`src/rtl/sbox_arbiter_if.sv`:
```
`default_nettype none
// ============================================================================
// sbox_arbiter_if : requester, S-Box and status signals of the S-Box arbiter
// Revision 1.0
// ============================================================================
interface sbox_arbiter_if;
  logic        dp_req;
  logic [31:0] dp_addr;
  logic        dp_gnt;
  logic        dp_rsp_vld;
  logic [31:0] dp_rsp;
  logic        ks_req;
  logic [31:0] ks_addr;
  logic        ks_gnt;
  logic        ks_rsp_vld;
  logic [31:0] ks_rsp;
  logic        sb_en;
  logic [31:0] sb_addr;
  logic        sb_flag;
  logic [31:0] sb_data;
  logic        busy;
  logic        err;

  modport slave (
    input  dp_req, dp_addr, ks_req, ks_addr, sb_flag, sb_data,
    output dp_gnt, dp_rsp_vld, dp_rsp, ks_gnt, ks_rsp_vld, ks_rsp,
           sb_en, sb_addr, busy, err
  );

  modport master (
    output dp_req, dp_addr, ks_req, ks_addr, sb_flag, sb_data,
    input  dp_gnt, dp_rsp_vld, dp_rsp, ks_gnt, ks_rsp_vld, ks_rsp,
           sb_en, sb_addr, busy, err
  );
endinterface
`default_nettype wire

```
`src/rtl/sbox_arbiter.sv`:
```
`default_nettype none
// ============================================================================
// sbox_arbiter : round-robin sharing of one S-Box between datapath and key schedule
// Revision 1.0
// ============================================================================
module sbox_arbiter #(
  parameter int FIFO_DEPTH = 4
) (
  input  logic            clk,
  input  logic            rst,
  sbox_arbiter_if.slave   bus
);

  localparam int                PTR_W    = (FIFO_DEPTH > 1) ? $clog2(FIFO_DEPTH) : 1;
  localparam int                CNT_W    = $clog2(FIFO_DEPTH + 1);
  localparam logic [PTR_W-1:0]  LAST_PTR = PTR_W'(FIFO_DEPTH - 1);
  localparam logic [CNT_W-1:0]  FULL_CNT = CNT_W'(FIFO_DEPTH);

  // Owner FIFO: one bit per outstanding lookup, 0 = dp, 1 = ks
  logic [FIFO_DEPTH-1:0] owner_q;
  logic [PTR_W-1:0]      wr_ptr;
  logic [PTR_W-1:0]      rd_ptr;
  logic [CNT_W-1:0]      count;
  logic                  rr_ks;

  logic full;
  logic empty;
  logic push;
  logic pop;
  logic head_ks;

  function automatic logic [PTR_W-1:0] next_ptr(input logic [PTR_W-1:0] p);
    return (p == LAST_PTR) ? '0 : p + 1'b1;
  endfunction

  assign full    = (count == FULL_CNT);
  assign empty   = (count == '0);
  assign push    = bus.dp_gnt | bus.ks_gnt;
  assign pop     = bus.sb_flag & ~empty;
  assign head_ks = owner_q[rd_ptr];
  assign bus.busy = (count != '0) | bus.sb_en;

  // Fullness uses the pre-pop count, so a pop never frees a slot in its own cycle
  always_comb begin
    bus.dp_gnt = 1'b0;
    bus.ks_gnt = 1'b0;
    if (rst && !full) begin
      if (bus.dp_req && (!bus.ks_req || !rr_ks))
        bus.dp_gnt = 1'b1;
      else if (bus.ks_req)
        bus.ks_gnt = 1'b1;
    end
  end

  always_ff @(posedge clk or negedge rst) begin
    if (!rst) begin
      owner_q        <= '0;
      wr_ptr         <= '0;
      rd_ptr         <= '0;
      count          <= '0;
      rr_ks          <= 1'b1;
      bus.sb_en      <= 1'b0;
      bus.sb_addr    <= '0;
      bus.dp_rsp_vld <= 1'b0;
      bus.dp_rsp     <= '0;
      bus.ks_rsp_vld <= 1'b0;
      bus.ks_rsp     <= '0;
      bus.err        <= 1'b0;
    end else begin
      bus.sb_en <= push;
      if (push) begin
        bus.sb_addr     <= bus.dp_gnt ? bus.dp_addr : bus.ks_addr;
        owner_q[wr_ptr] <= bus.ks_gnt;
        wr_ptr          <= next_ptr(wr_ptr);
      end

      if (bus.dp_gnt)
        rr_ks <= 1'b1;
      else if (bus.ks_gnt)
        rr_ks <= 1'b0;

      if (pop)
        rd_ptr <= next_ptr(rd_ptr);

      case ({push, pop})
        2'b10:   count <= count + 1'b1;
        2'b01:   count <= count - 1'b1;
        default: count <= count;
      endcase

      bus.dp_rsp_vld <= pop & ~head_ks;
      bus.ks_rsp_vld <= pop &  head_ks;
      if (pop && !head_ks)
        bus.dp_rsp <= bus.sb_data;
      if (pop && head_ks)
        bus.ks_rsp <= bus.sb_data;

      if (bus.sb_flag && empty)
        bus.err <= 1'b1;
    end
  end

endmodule
`default_nettype wire

```
`src/flat_wrapper.sv`:
```
// flat-port wrapper written by rule: the top's interface ports become plain ports
module sbox_arbiter_flat 
#(
  parameter int FIFO_DEPTH = 4
)
  (clk, rst, bus_dp_req, bus_dp_addr, bus_ks_req, bus_ks_addr, bus_sb_flag, bus_sb_data, bus_dp_gnt, bus_dp_rsp_vld, bus_dp_rsp, bus_ks_gnt, bus_ks_rsp_vld, bus_ks_rsp, bus_sb_en, bus_sb_addr, bus_busy, bus_err);
  sbox_arbiter_if bus_i ();
  input  logic clk;
  input  logic rst;
  input wire logic [$bits(bus_i.dp_req)-1:0] bus_dp_req;
  input wire logic [$bits(bus_i.dp_addr)-1:0] bus_dp_addr;
  input wire logic [$bits(bus_i.ks_req)-1:0] bus_ks_req;
  input wire logic [$bits(bus_i.ks_addr)-1:0] bus_ks_addr;
  input wire logic [$bits(bus_i.sb_flag)-1:0] bus_sb_flag;
  input wire logic [$bits(bus_i.sb_data)-1:0] bus_sb_data;
  output wire logic [$bits(bus_i.dp_gnt)-1:0] bus_dp_gnt;
  output wire logic [$bits(bus_i.dp_rsp_vld)-1:0] bus_dp_rsp_vld;
  output wire logic [$bits(bus_i.dp_rsp)-1:0] bus_dp_rsp;
  output wire logic [$bits(bus_i.ks_gnt)-1:0] bus_ks_gnt;
  output wire logic [$bits(bus_i.ks_rsp_vld)-1:0] bus_ks_rsp_vld;
  output wire logic [$bits(bus_i.ks_rsp)-1:0] bus_ks_rsp;
  output wire logic [$bits(bus_i.sb_en)-1:0] bus_sb_en;
  output wire logic [$bits(bus_i.sb_addr)-1:0] bus_sb_addr;
  output wire logic [$bits(bus_i.busy)-1:0] bus_busy;
  output wire logic [$bits(bus_i.err)-1:0] bus_err;
  assign bus_i.dp_req = bus_dp_req;
  assign bus_i.dp_addr = bus_dp_addr;
  assign bus_i.ks_req = bus_ks_req;
  assign bus_i.ks_addr = bus_ks_addr;
  assign bus_i.sb_flag = bus_sb_flag;
  assign bus_i.sb_data = bus_sb_data;
  assign bus_dp_gnt = bus_i.dp_gnt;
  assign bus_dp_rsp_vld = bus_i.dp_rsp_vld;
  assign bus_dp_rsp = bus_i.dp_rsp;
  assign bus_ks_gnt = bus_i.ks_gnt;
  assign bus_ks_rsp_vld = bus_i.ks_rsp_vld;
  assign bus_ks_rsp = bus_i.ks_rsp;
  assign bus_sb_en = bus_i.sb_en;
  assign bus_sb_addr = bus_i.sb_addr;
  assign bus_busy = bus_i.busy;
  assign bus_err = bus_i.err;
  sbox_arbiter #(.FIFO_DEPTH(FIFO_DEPTH)) u_core (.clk(clk), .rst(rst), .bus(bus_i));
endmodule
```
`config.mk`:
```
export PLATFORM = ihp-sg13g2
export DESIGN_NAME = sbox_arbiter_flat
export DESIGN_NICKNAME = d
export VERILOG_FILES = /design/src/rtl/sbox_arbiter_if.sv /design/src/rtl/sbox_arbiter.sv /design/src/flat_wrapper.sv
export SDC_FILE = /design/constraint.sdc
export NUM_CORES = 1
export LEC_CHECK = 0
export BUFFER_PORTS_ARGS = -buffer_cell sg13g2_buf_1
export CAP_MARGIN = 20
export CORE_MARGIN = 25
export CORE_UTILIZATION = 39
export CTS_BUF_LIST = sg13g2_buf_8
export CTS_CLUSTER_DIAMETER = 150
export CTS_CLUSTER_SIZE = 8
export DETAILED_ROUTE_END_ITERATION = 8
export GPL_TIMING_DRIVEN = 0
export MAX_ROUTING_LAYER = Metal4
export PLACE_DENSITY_LB_ADDON = 0.25
export SYNTH_ARGS = -nofsm -noshare
export SYNTH_HDL_FRONTEND = slang
export SYNTH_SLANG_ARGS = --single-unit
```
`constraint.sdc`:
```
create_clock -name clk -period 1.7 [get_ports clk]
set_clock_uncertainty 0.05 [all_clocks]
set_input_delay 0.17 -clock clk [delete_from_list [all_inputs] [get_ports clk]]
set_output_delay 0.17 -clock clk [all_outputs]
set_load 0.02 [all_outputs]
```
`ihp-sg13g2_excerpts/config.mk`:
```
# From ihp-sg13g2/config.mk (excerpt)
# The design's config.mk overrides what is set with ?=.
export DONT_USE_CELLS += \
sg13g2_lgcp_1 \
sg13g2_sighold \
sg13g2_slgcp_1 \
sg13g2_dfrbp_2
export CORE_MARGIN ?= 17.5
export PLACE_DENSITY ?= 0.65
export MIN_ROUTING_LAYER    ?= Metal2
export MAX_ROUTING_LAYER    ?= Metal5
```
`ihp-sg13g2_excerpts/tech.lef`:
```
# From ihp-sg13g2/lef/sg13g2_tech.lef (excerpt)
LAYER Metal1
  TYPE ROUTING ;
  DIRECTION HORIZONTAL ;
  PITCH 0.42 ;
  WIDTH 0.16 ;
END Metal1
LAYER Metal2
  TYPE ROUTING ;
  DIRECTION VERTICAL ;
  PITCH 0.48 ;
  WIDTH 0.20 ;
END Metal2
LAYER Metal3
  TYPE ROUTING ;
  DIRECTION HORIZONTAL ;
  PITCH 0.42 ;
  WIDTH 0.20 ;
END Metal3
LAYER Metal4
  TYPE ROUTING ;
  DIRECTION VERTICAL ;
  PITCH 0.48 ;
  WIDTH 0.20 ;
END Metal4
LAYER Metal5
  TYPE ROUTING ;
  DIRECTION HORIZONTAL ;
  PITCH 0.42 ;
  WIDTH 0.20 ;
END Metal5
# From ihp-sg13g2/lef/sg13g2_stdcell.lef (excerpt)
SITE CoreSite
  CLASS CORE ;
  SIZE 0.48 BY 3.78 ;
END CoreSite
```
`ihp-sg13g2_excerpts/setRC.tcl`:
```
# From ihp-sg13g2/setRC.tcl (excerpt)
# kohm/um and pF/um, for estimates until the routed wires are extracted.
set_layer_rc -layer Metal2 -resistance 2.53519E-03 -capacitance 1.69121E-04
set_layer_rc -layer Metal3 -resistance 1.54329E-03 -capacitance 1.82832E-04
set_layer_rc -layer Metal4 -resistance 6.31424E-04 -capacitance 1.66454E-04
set_layer_rc -layer Metal5 -resistance 6.84051E-04 -capacitance 8.57431E-05
set_wire_rc -signal -resistance 2.07259E-03 -capacitance 1.73072E-04
set_wire_rc -clock -resistance 2.48603E-03 -capacitance 1.44812E-04
```
`ihp-sg13g2_excerpts/cells.lib`:
```
/* An excerpt, not the whole library; the values are those that the flow read. It holds, for a
   selection of cell families, the type with the most total area after synthesis. Some cells of the
   worst setup path after synthesis are included. Some of that path's arcs have their delay table,
   with only the index points near the path's slews and loads. Where several tables fit an arc's
   edges, the slowest sets its delay; tables that set no delay on this path are left out. Everything
   else is left out. */
/* ihp-sg13g2/lib/sg13g2_stdcell_typ_1p20V_25C.lib */
library (sg13g2_stdcell_typ_1p20V_25C) {
  delay_model : table_lookup;
  capacitive_load_unit (1,pf);
  leakage_power_unit : "1pW";
  time_unit : "1ns";
  voltage_unit : "1V";
  nom_temperature : 25;
  nom_voltage : 1.2;
  operating_conditions (sg13g2_stdcell_typ_1p20V_25C) {
    process : 1;
    temperature : 25;
    voltage : 1.2;
  }
  lu_table_template (TIMING_DELAY_7x7ds1) {
    variable_1 : input_net_transition;
    variable_2 : total_output_net_capacitance;
  }
  cell (sg13g2_a221oi_1) {
    area : 14.5152;
    pin (Y) {
      direction : "output";
      function : "!((A1*A2)+(B1*B2)+C1)";
      timing () {
        related_pin : "B1";
        timing_sense : negative_unate;
        timing_type : combinational;
        when : "(A1 * !A2 * B2 * !C1)";
        cell_rise (TIMING_DELAY_7x7ds1) {
          index_1 ("0.0186, 0.0966");
          index_2 ("0.001, 0.0234, 0.039");
          values ( \
            "0.0954356, 0.296232, 0.433787", \
            "0.122105, 0.32595, 0.464102" \
          );
        }
      }
    }
    pin (A1) {
      direction : "input";
      capacitance : 0.00296655;
      rise_capacitance : 0.00294125;
      fall_capacitance : 0.00299185;
    }
    pin (A2) {
      direction : "input";
      capacitance : 0.00300247;
      rise_capacitance : 0.00305076;
      fall_capacitance : 0.00295419;
    }
    pin (B1) {
      direction : "input";
      capacitance : 0.00292453;
      rise_capacitance : 0.00291621;
      fall_capacitance : 0.00293285;
    }
    pin (B2) {
      direction : "input";
      capacitance : 0.00302059;
      rise_capacitance : 0.00308525;
      fall_capacitance : 0.00295594;
    }
    pin (C1) {
      direction : "input";
      capacitance : 0.0028559;
      rise_capacitance : 0.00293337;
      fall_capacitance : 0.00277843;
    }
  }
  cell (sg13g2_buf_16) {
    area : 45.36;
    cell_leakage_power : 1385.39;
    pin (X) {
      direction : "output";
      function : "A";
      timing () {
        related_pin : "A";
        timing_sense : positive_unate;
        timing_type : combinational;
        cell_rise (TIMING_DELAY_7x7ds1) {
          index_1 ("0.0186, 0.0966");
          index_2 ("0.001, 0.3744");
          values ( \
            "0.0559696, 0.129942", \
            "0.09361, 0.168776" \
          );
        }
      }
    }
    pin (A) {
      direction : "input";
      capacitance : 0.0170499;
      rise_capacitance : 0.0173358;
      fall_capacitance : 0.016764;
    }
  }
  cell (sg13g2_buf_8) {
    area : 23.5872;
    pin (X) {
      direction : "output";
      function : "A";
      timing () {
        related_pin : "A";
        timing_sense : positive_unate;
        timing_type : combinational;
        cell_rise (TIMING_DELAY_7x7ds1) {
          index_1 ("0.174, 0.3294, 0.6408");
          index_2 ("0.001, 0.1872");
          values ( \
            "0.118276, 0.194256", \
            "0.153844, 0.234287", \
            "0.202884, 0.292883" \
          );
        }
      }
    }
    pin (A) {
      direction : "input";
      capacitance : 0.00856578;
      rise_capacitance : 0.00870885;
      fall_capacitance : 0.00842272;
    }
  }
  cell (sg13g2_dfrbpq_1) {
    area : 48.9888;
    cell_leakage_power : 510.516;
    pin (Q) {
      direction : "output";
      function : "IQ";
      timing () {
        related_pin : "CLK";
        timing_sense : non_unate;
        timing_type : rising_edge;
        cell_rise (TIMING_DELAY_7x7ds1) {
          index_1 ("0.0186, 0.0966, 0.174");
          index_2 ("0.001, 0.0234");
          values ( \
            "0.156312, 0.221556", \
            "0.193883, 0.259702", \
            "0.219552, 0.28525" \
          );
        }
      }
    }
    pin (CLK) {
      direction : "input";
      capacitance : 0.00276968;
      rise_capacitance : 0.00296935;
      fall_capacitance : 0.00253673;
    }
    pin (D) {
      direction : "input";
      capacitance : 0.00141962;
      rise_capacitance : 0.00140953;
      fall_capacitance : 0.00142972;
    }
    pin (RESET_B) {
      direction : "input";
      capacitance : 0.00508666;
      rise_capacitance : 0.00509659;
      fall_capacitance : 0.00507838;
    }
    ff (IQ,IQN) {
      clear : "RESET_B'";
      clocked_on : "CLK";
      next_state : "D";
    }
  }
  cell (sg13g2_mux2_1) {
    area : 18.144;
    cell_leakage_power : 246.339;
    pin (X) {
      direction : "output";
      function : "(!S*A0)+(S*A1)";
      timing () {
        related_pin : "A1";
        timing_sense : positive_unate;
        timing_type : combinational;
        cell_fall (TIMING_DELAY_7x7ds1) {
          index_1 ("0.0186, 0.0966, 0.174");
          index_2 ("0.001, 0.0234, 0.039");
          values ( \
            "0.0969935, 0.171768, 0.209285", \
            "0.128675, 0.204437, 0.242149", \
            "0.152699, 0.230586, 0.268573" \
          );
        }
      }
    }
    pin (A0) {
      direction : "input";
      capacitance : 0.00278055;
      rise_capacitance : 0.00282301;
      fall_capacitance : 0.00273808;
    }
    pin (A1) {
      direction : "input";
      capacitance : 0.00288461;
      rise_capacitance : 0.0029269;
      fall_capacitance : 0.00284232;
    }
    pin (S) {
      direction : "input";
      capacitance : 0.00505031;
      rise_capacitance : 0.00509659;
      fall_capacitance : 0.00500403;
    }
  }
  cell (sg13g2_nand2_1) {
    area : 7.2576;
    cell_leakage_power : 81.2456;
    pin (Y) {
      direction : "output";
      function : "!(A*B)";
    }
    pin (A) {
      direction : "input";
      capacitance : 0.00288593;
      rise_capacitance : 0.00292764;
      fall_capacitance : 0.00284422;
    }
    pin (B) {
      direction : "input";
      capacitance : 0.00297812;
      rise_capacitance : 0.00309603;
      fall_capacitance : 0.0028602;
    }
  }
  cell (sg13g2_nor2_2) {
    area : 10.8864;
    pin (Y) {
      direction : "output";
      function : "!(A+B)";
      timing () {
        related_pin : "B";
        timing_sense : negative_unate;
        timing_type : combinational;
        cell_fall (TIMING_DELAY_7x7ds1) {
          index_1 ("0.0186, 0.0966");
          index_2 ("0.001, 0.0234");
          values ( \
            "0.0197571, 0.0476104", \
            "0.0386333, 0.0870498" \
          );
        }
      }
    }
    pin (A) {
      direction : "input";
      capacitance : 0.00580332;
      rise_capacitance : 0.0057576;
      fall_capacitance : 0.00584904;
    }
    pin (B) {
      direction : "input";
      capacitance : 0.00560432;
      rise_capacitance : 0.00575112;
      fall_capacitance : 0.00545751;
    }
  }
}
```
Word-level counts from Yosys, hierarchy flattened. Cells that the tools add are included.

Equal/unequal tests: 5. Bitwise gates (word level): 7. $add $sub $neg: 4. Shifts and indexed selects: 0. Multiplexer cells: 16. Divide/modulo/power cells: 0. $mul: 0. Reduce and logical (&&, ||, !) cells: 15. Order comparisons: 3.

Operators by type and width (count): $mux 32 (1); $mux 1 (9); $eq 2x2->1 const B (3); $logic_and 1x1->1 (6); $lt 2x3->1 const B (2); $pmux 3 s2 (1); $add 2x1->2 const B (2); $bwmux 4 (1); $logic_not 1->1 (4); $mux 2 (2); $reduce_bool 2->1 (2); $add 3x1->3 const B (1); $and 1x1->1 (3); $eq 3x3->1 const B (1); $logic_not 3->1 (1); $reduce_bool 3->1 (1); $sub 3x1->3 const B (1); $bmux 1 s2 (1); $demux 1 s2 (1); $eq 2x1->1 const B (1); $ge 2x1->1 const B (1); $not 1->1 (2); $or 1x1->1 (2); $logic_or 1x1->1 (1).

Memories kept: 0. Flip-flop bits (word level): 112. Bits in read-only memories: 0. Bits in writable memories: 0. Output and inout bits: 103. Bits in latches: 0. Input port bits: 101.

Logic depth before layout (Yosys ltp).
Word-level depth: 8. Gate-level depth with buffers: 7.

Worst setup path after synthesis. No wires, ideal clock.

Kind: flip-flop to flip-flop. From: register u_core.count[0]. To: register u_core.bus.sb_addr[22] (netlist name). Stages on the path, launching flop included: 8. Data arrival time: 0.984 ns. Path slack: 0.544 ns. Path buffers: 3. Data required time: 1.528 ns. Period minus slack after synthesis: 1.156 ns. Setup time: 0.122 ns. Cell sequence: dfrbpq_1 buf_16 nor2_2 a221oi_1 buf_8 buf_16 mux2_1 mux2_1.

Longest elaborated chain between the ends: 5. Elaborated cells between the ends (all ways): 7.

RTL lines: start: declaration (line sbox_arbiter.sv:23) `logic [CNT_W-1:0] count;`; start signal: assignment (line sbox_arbiter.sv:86) `2'b10: count <= count + 1'b1;`; start signal: assignment (line sbox_arbiter.sv:87) `2'b01: count <= count - 1'b1;`; start signal: assignment (line sbox_arbiter.sv:88) `default: count <= count;`; $eq 3x3->1 (*) (line sbox_arbiter.sv:36) `assign full = (count == FULL_CNT);`; $logic_not 1->1 (*) (line sbox_arbiter.sv:47) `if (rst && !full) begin`; $logic_and 1x1->1 (*) (line sbox_arbiter.sv:47); $mux 1 (*) (line sbox_arbiter.sv:47); named net bus_dp_gnt (line flat_wrapper.sv:16) `output wire logic [$bits(bus_i.dp_gnt)-1:0] bus_dp_gnt;`; $mux 32 or $or 1x1->1 (tied branches) (line sbox_arbiter.sv:72, sbox_arbiter.sv:38).

The timed path passes the listed nets; every way through them passes the cells marked *. A chain may end at the register's enable or synchronous reset.

Worst setup path in the final report.
From: register u_core.count[0]. To: output bus_dp_gnt.

Longest elaborated chain between the ends: 4.

RTL lines (line): $eq 3x3->1 (sbox_arbiter.sv:36); $logic_not 1->1 (sbox_arbiter.sv:47); $logic_and 1x1->1 (sbox_arbiter.sv:47); $mux 1 (sbox_arbiter.sv:47); end: declaration (flat_wrapper.sv:16).

No other way between the ends.

Cells and area after synthesis, for the excerpt's cell types.
Instances and area: dfrbpq_1 (count 112, area of all instances 5486.7 um^2); mux2_1 (count 129, area of all instances 2340.6 um^2); buf_16 (count 5, area of all instances 226.8 um^2); buf_8 (count 5, area of all instances 117.9 um^2); nand2_1 (count 8, area of all instances 58.1 um^2); a221oi_1 (count 1, area of all instances 14.5 um^2); nor2_2 (count 1, area of all instances 10.9 um^2); other types (25) (count 54, area of all instances 613.2 um^2); all cells (count 315, area of all instances 8868.7 um^2).

Slew, load and delay along the worst setup path after synthesis. No wires, ideal clock.

Kind: flip-flop to flip-flop. Launch clock arrival: 0.0000 ns.

Arcs: dfrbpq_1 (arc CLK to Q, edges rise to rise, input slew 0.0000 ns, load 0.0173 pF, cell delay 0.1948 ns); buf_16 (arc A to X, edges rise to rise, input slew 0.0798 ns, load 0.0347 pF, cell delay 0.0923 ns); nor2_2 (arc B to Y, edges rise to fall, input slew 0.0254 ns, load 0.0118 pF, cell delay 0.0357 ns); a221oi_1 (arc B1 to Y, edges fall to rise, input slew 0.0500 ns, load 0.0087 pF, cell delay 0.1757 ns); buf_8 (arc A to X, edges rise to rise, input slew 0.1769 ns, load 0.0673 pF, cell delay 0.1460 ns); buf_16 (arc A to X, edges rise to rise, input slew 0.0523 ns, load 0.0659 pF, cell delay 0.0852 ns); mux2_1 (arc S to X, edges rise to fall, input slew 0.0316 ns, load 0.0028 pF, cell delay 0.1496 ns); mux2_1 (arc A1 to X, edges fall to fall, input slew 0.0343 ns, load 0.0014 pF, cell delay 0.1048 ns).

Data arrival time: 0.9842 ns. Data required time: 1.5279 ns. Path slack: 0.5438 ns.

==> reports/results.ini <==
[status]
outcome=complete, but fails checks
violations=max-fanout violations

[floorplan]
core_area_um2=22100
fp.dieH_um=201
initial_core_util=0.400
rows=39
io_pins=204
taps=0
die_x_um=201
die_area_um2=40300

[power]
worst_ir_drop_vdd_mv=6.82
seqPwrFrac=0.571
power.density_nw_per_um2=838
p_switching_w=0.00227
leakagePower_nw=773
power.combinational.fraction=0.287
p_clk_frac=0.143
swShare=0.244
p_int_w=0.00702

[sta]
worstMarginPinSlew_ns=0.273
fmax_mhz=634
finalCritPeriodShare=0.928
slew_headroom=0.891
rsz0062_at_grt=no
finalHoldViolCount=0
fin_crit_ns=1.58
setup_violations=0
setup_ws_ns=0.123
drv_fanout=1
final-max-slew-violation-count=0

[synthesis]
synth_cells=315
yosysSeqAreaShare=0.619
synth-seq-cells=112
yosysWarnings=1
netlist_area_um2=8870
avgSynthCellArea_um2=28.2
ys_types=32
syn-num-nets=416

[detailed_routing]
dr.pass1.iters=4
avgRoutedWirePerCell_um=33.9
drc=0
postRouteWirelength_um=19400
dr_total_vias=3200
final_antenna_net_count=0
drt_iter0_markers=124
viasPerCell=5.58

[clock_tree]
clkLatencyLatePin_ns=0.23
cts_tree=done
cts_buffer_depth=2
root_buffer=buf_8
cts_hold_buf=0
clock-sinks=112
clk_pin_slew_ns=0.03
htreeDepth=4
cts_made_buffers=17

[min_path]
min_from=bus_sb_data[30]
hold_path.class=input pin to register

[finish]
area_growth_pct=25.1
final_core_util=0.501
fillCellCount=1202
drive_gt1_frac=0.0995
fin_area_um2=11100
nNetsFinal=676
insertedDiodeCount=0

[setup_path]
crit_arrival_ns=1.36
worstSetupStartpointType=register
cp.required_ns=1.48
crit_path_end_kind=output pin
slowest_delay_ns=0.21
critPathSlowestCell=dfrbpq_1
worstPathMaxFanout=8
worstPathCellList=buf_16 -> buf_2 -> nor2_2 -> a221oi_1 -> buf_8 -> buf_16 -> buf_4 -> buf_8
criticalPathCategory=register to output pin
cp-startpoint=u_core.count[0]$_DFFE_PN0P_
r2r_start=u_core.count[0]$_DFFE_PN0P_

[placement]
hpwlAfterDp_um=16400
gp_congestion=0.725
io_buffers=203
dpl_cell_area_um2=10600
dp_slack_ns=-0.865

[global_routing]
metal4_usage=0
grtUsagemetal3=0.120
use_metal2=0.133
track_usage=0.0874
antenna_found_initial=0
overflow=0
grt_max_degree=17
grt_busiest_layer=Metal2
grt_pass1_vias=3715
grt_pass1_wl_um=27600

[flow_run]
cap_violations=0

what timing repair did:
action,CTS,global route
pin swaps,0,1
gates resized for setup,11,8
cloned,0,0
setup buffers,1,3
endpoints found under the setup margin,42,19
synthesized netlist by cell type, drive strengths merged:
cell    count  area, um2
mux2      132       2400
dfrbpq    112       5490
buf        17        419
nand2       9       68.9
a21oi       6       59.9
o21ai       5       45.4
inv         4       21.8
nor2        4       32.7
nand2b      3       27.2
nand3       3       27.2
a21o        2       25.4
and4        2       29.0
nand3b      2       25.4
nor2b       2       21.8
nor3        2       25.4
xnor2       2       29.0
xor2        2       29.0
a221oi      1       14.5
a22oi       1       10.8
and2        1       9.07
and3        1       12.7
mux4        1       38.1
or2         1       9.07
final cells by class:
type	instances	area, um2	area share
Clock buffer	17	401	0.0361
Multi-Input combinational cell	182	2940	0.265
Buffer	17	419	0.0378
Inverter	4	21.8	0.00196
Sequential cell	112	5490	0.494
Timing Repair Buffer	241	1830	0.165
critical path: cells and delay by family, from the launching register on:
kind            cells  cell delay, ns
compound gates      1            0.20
simple gates        1            0.07
buf+inv             6            0.64
flops               1            0.21
through the flow:
stage | setup TNS (ns) | power, W | cells | hold WS, ns
2_1_floorplan | 0 | 0.00706 | 315 | 0.217
3_3_place_gp | -250.69 | 0.00798 | 518 | 0.220
3_5_place_dp | -25.77 | 0.00805 | 553 | 0.226
4_1_cts | 0 | 0.00940 | 570 | 0.0708
5_1_grt | 0 | 0.00971 | 573 | 0.0420
6_report | 0 | 0.00929 | 573 | 0.0929
layout by cell type, fill, tap and decap left out, types with 3 or more instances in the layout:
| cell | instances |
|---|---|
| buf_4 | 6 |
| nand3_1 | 3 |
| buf_16 | 5 |
| inv_1 | 4 |
| o21ai_1 | 5 |
| buf_2 | 14 |
| buf_1 | 226 |
| mux2_1 | 129 |
| a21oi_1 | 5 |
| nor2_1 | 3 |
| nand2_1 | 8 |
| dfrbpq_1 | 112 |
| nand2b_1 | 3 |
| mux2_2 | 3 |
| buf_8 | 24 |
logic make-up (layout without fill, tap and decap cells):
logic type | count (synthesis) | after routing | synth area share
multiplexers | 133 | 133 | 0.275
flip-flops | 112 | 112 | 0.619
AND/OR/NAND/NOR | 30 | 30 | 0.0325
buffers and inverters | 21 | 279 | 0.0497
AO/OA/AOI/OAI | 15 | 15 | 0.0176
XOR/XNOR | 4 | 4 | 0.00655
power groups by stage:
| stage | sequential, W | clock (W) | combinational (W) |
|---|---|---|---|
| 2_1_floorplan | 0.00581 | 0 | 0.00125 |
| 3_3_place_gp | 0.00534 | 0 | 0.00264 |
| 3_5_place_dp | 0.00534 | 0 | 0.00271 |
| 4_1_cts | 0.00532 | 0.00136 | 0.00272 |
| 5_1_grt | 0.00539 | 0.00145 | 0.00287 |
| 6_report | 0.00530 | 0.00132 | 0.00267 |
registers in the layout, summed over array words and instances (netlist names), 2 cells and up:
name and flops:
u_core.bus.sb_addr 32, u_core.wr_ptr 2, u_core.rd_ptr 2, u_core.bus.ks_rsp 32
u_core.owner_q 4, u_core.count 3, u_core.bus.dp_rsp 32
per-layer routing:
layer,vias up,routed length (um)
Metal5,-,0
Metal2,1461,8980
Metal4,0,40
Metal1,1731,-
Metal3,8,10400
path summary, 6_finish.rpt:
check	depth (start not counted)	to	slack [ns]
max	8	bus_dp_gnt	0.12
min	2	u_core.bus.dp_rsp[30]$_DFFE_PN0P_	0.09
max reg2reg	10	u_core.bus.sb_addr[10]$_DFFE_PN0P_	0.13
min reg2reg	1	u_core.bus.err$_DFFE_PN0P_	0.23
max in group asynchronous	4	u_core.bus.dp_rsp[23]$_DFFE_PN0P_	0.71
min in group asynchronous	2	u_core.bus.sb_addr[6]$_DFFE_PN0P_	0.25
No activity file was read; power rests on OpenSTA's default activity.
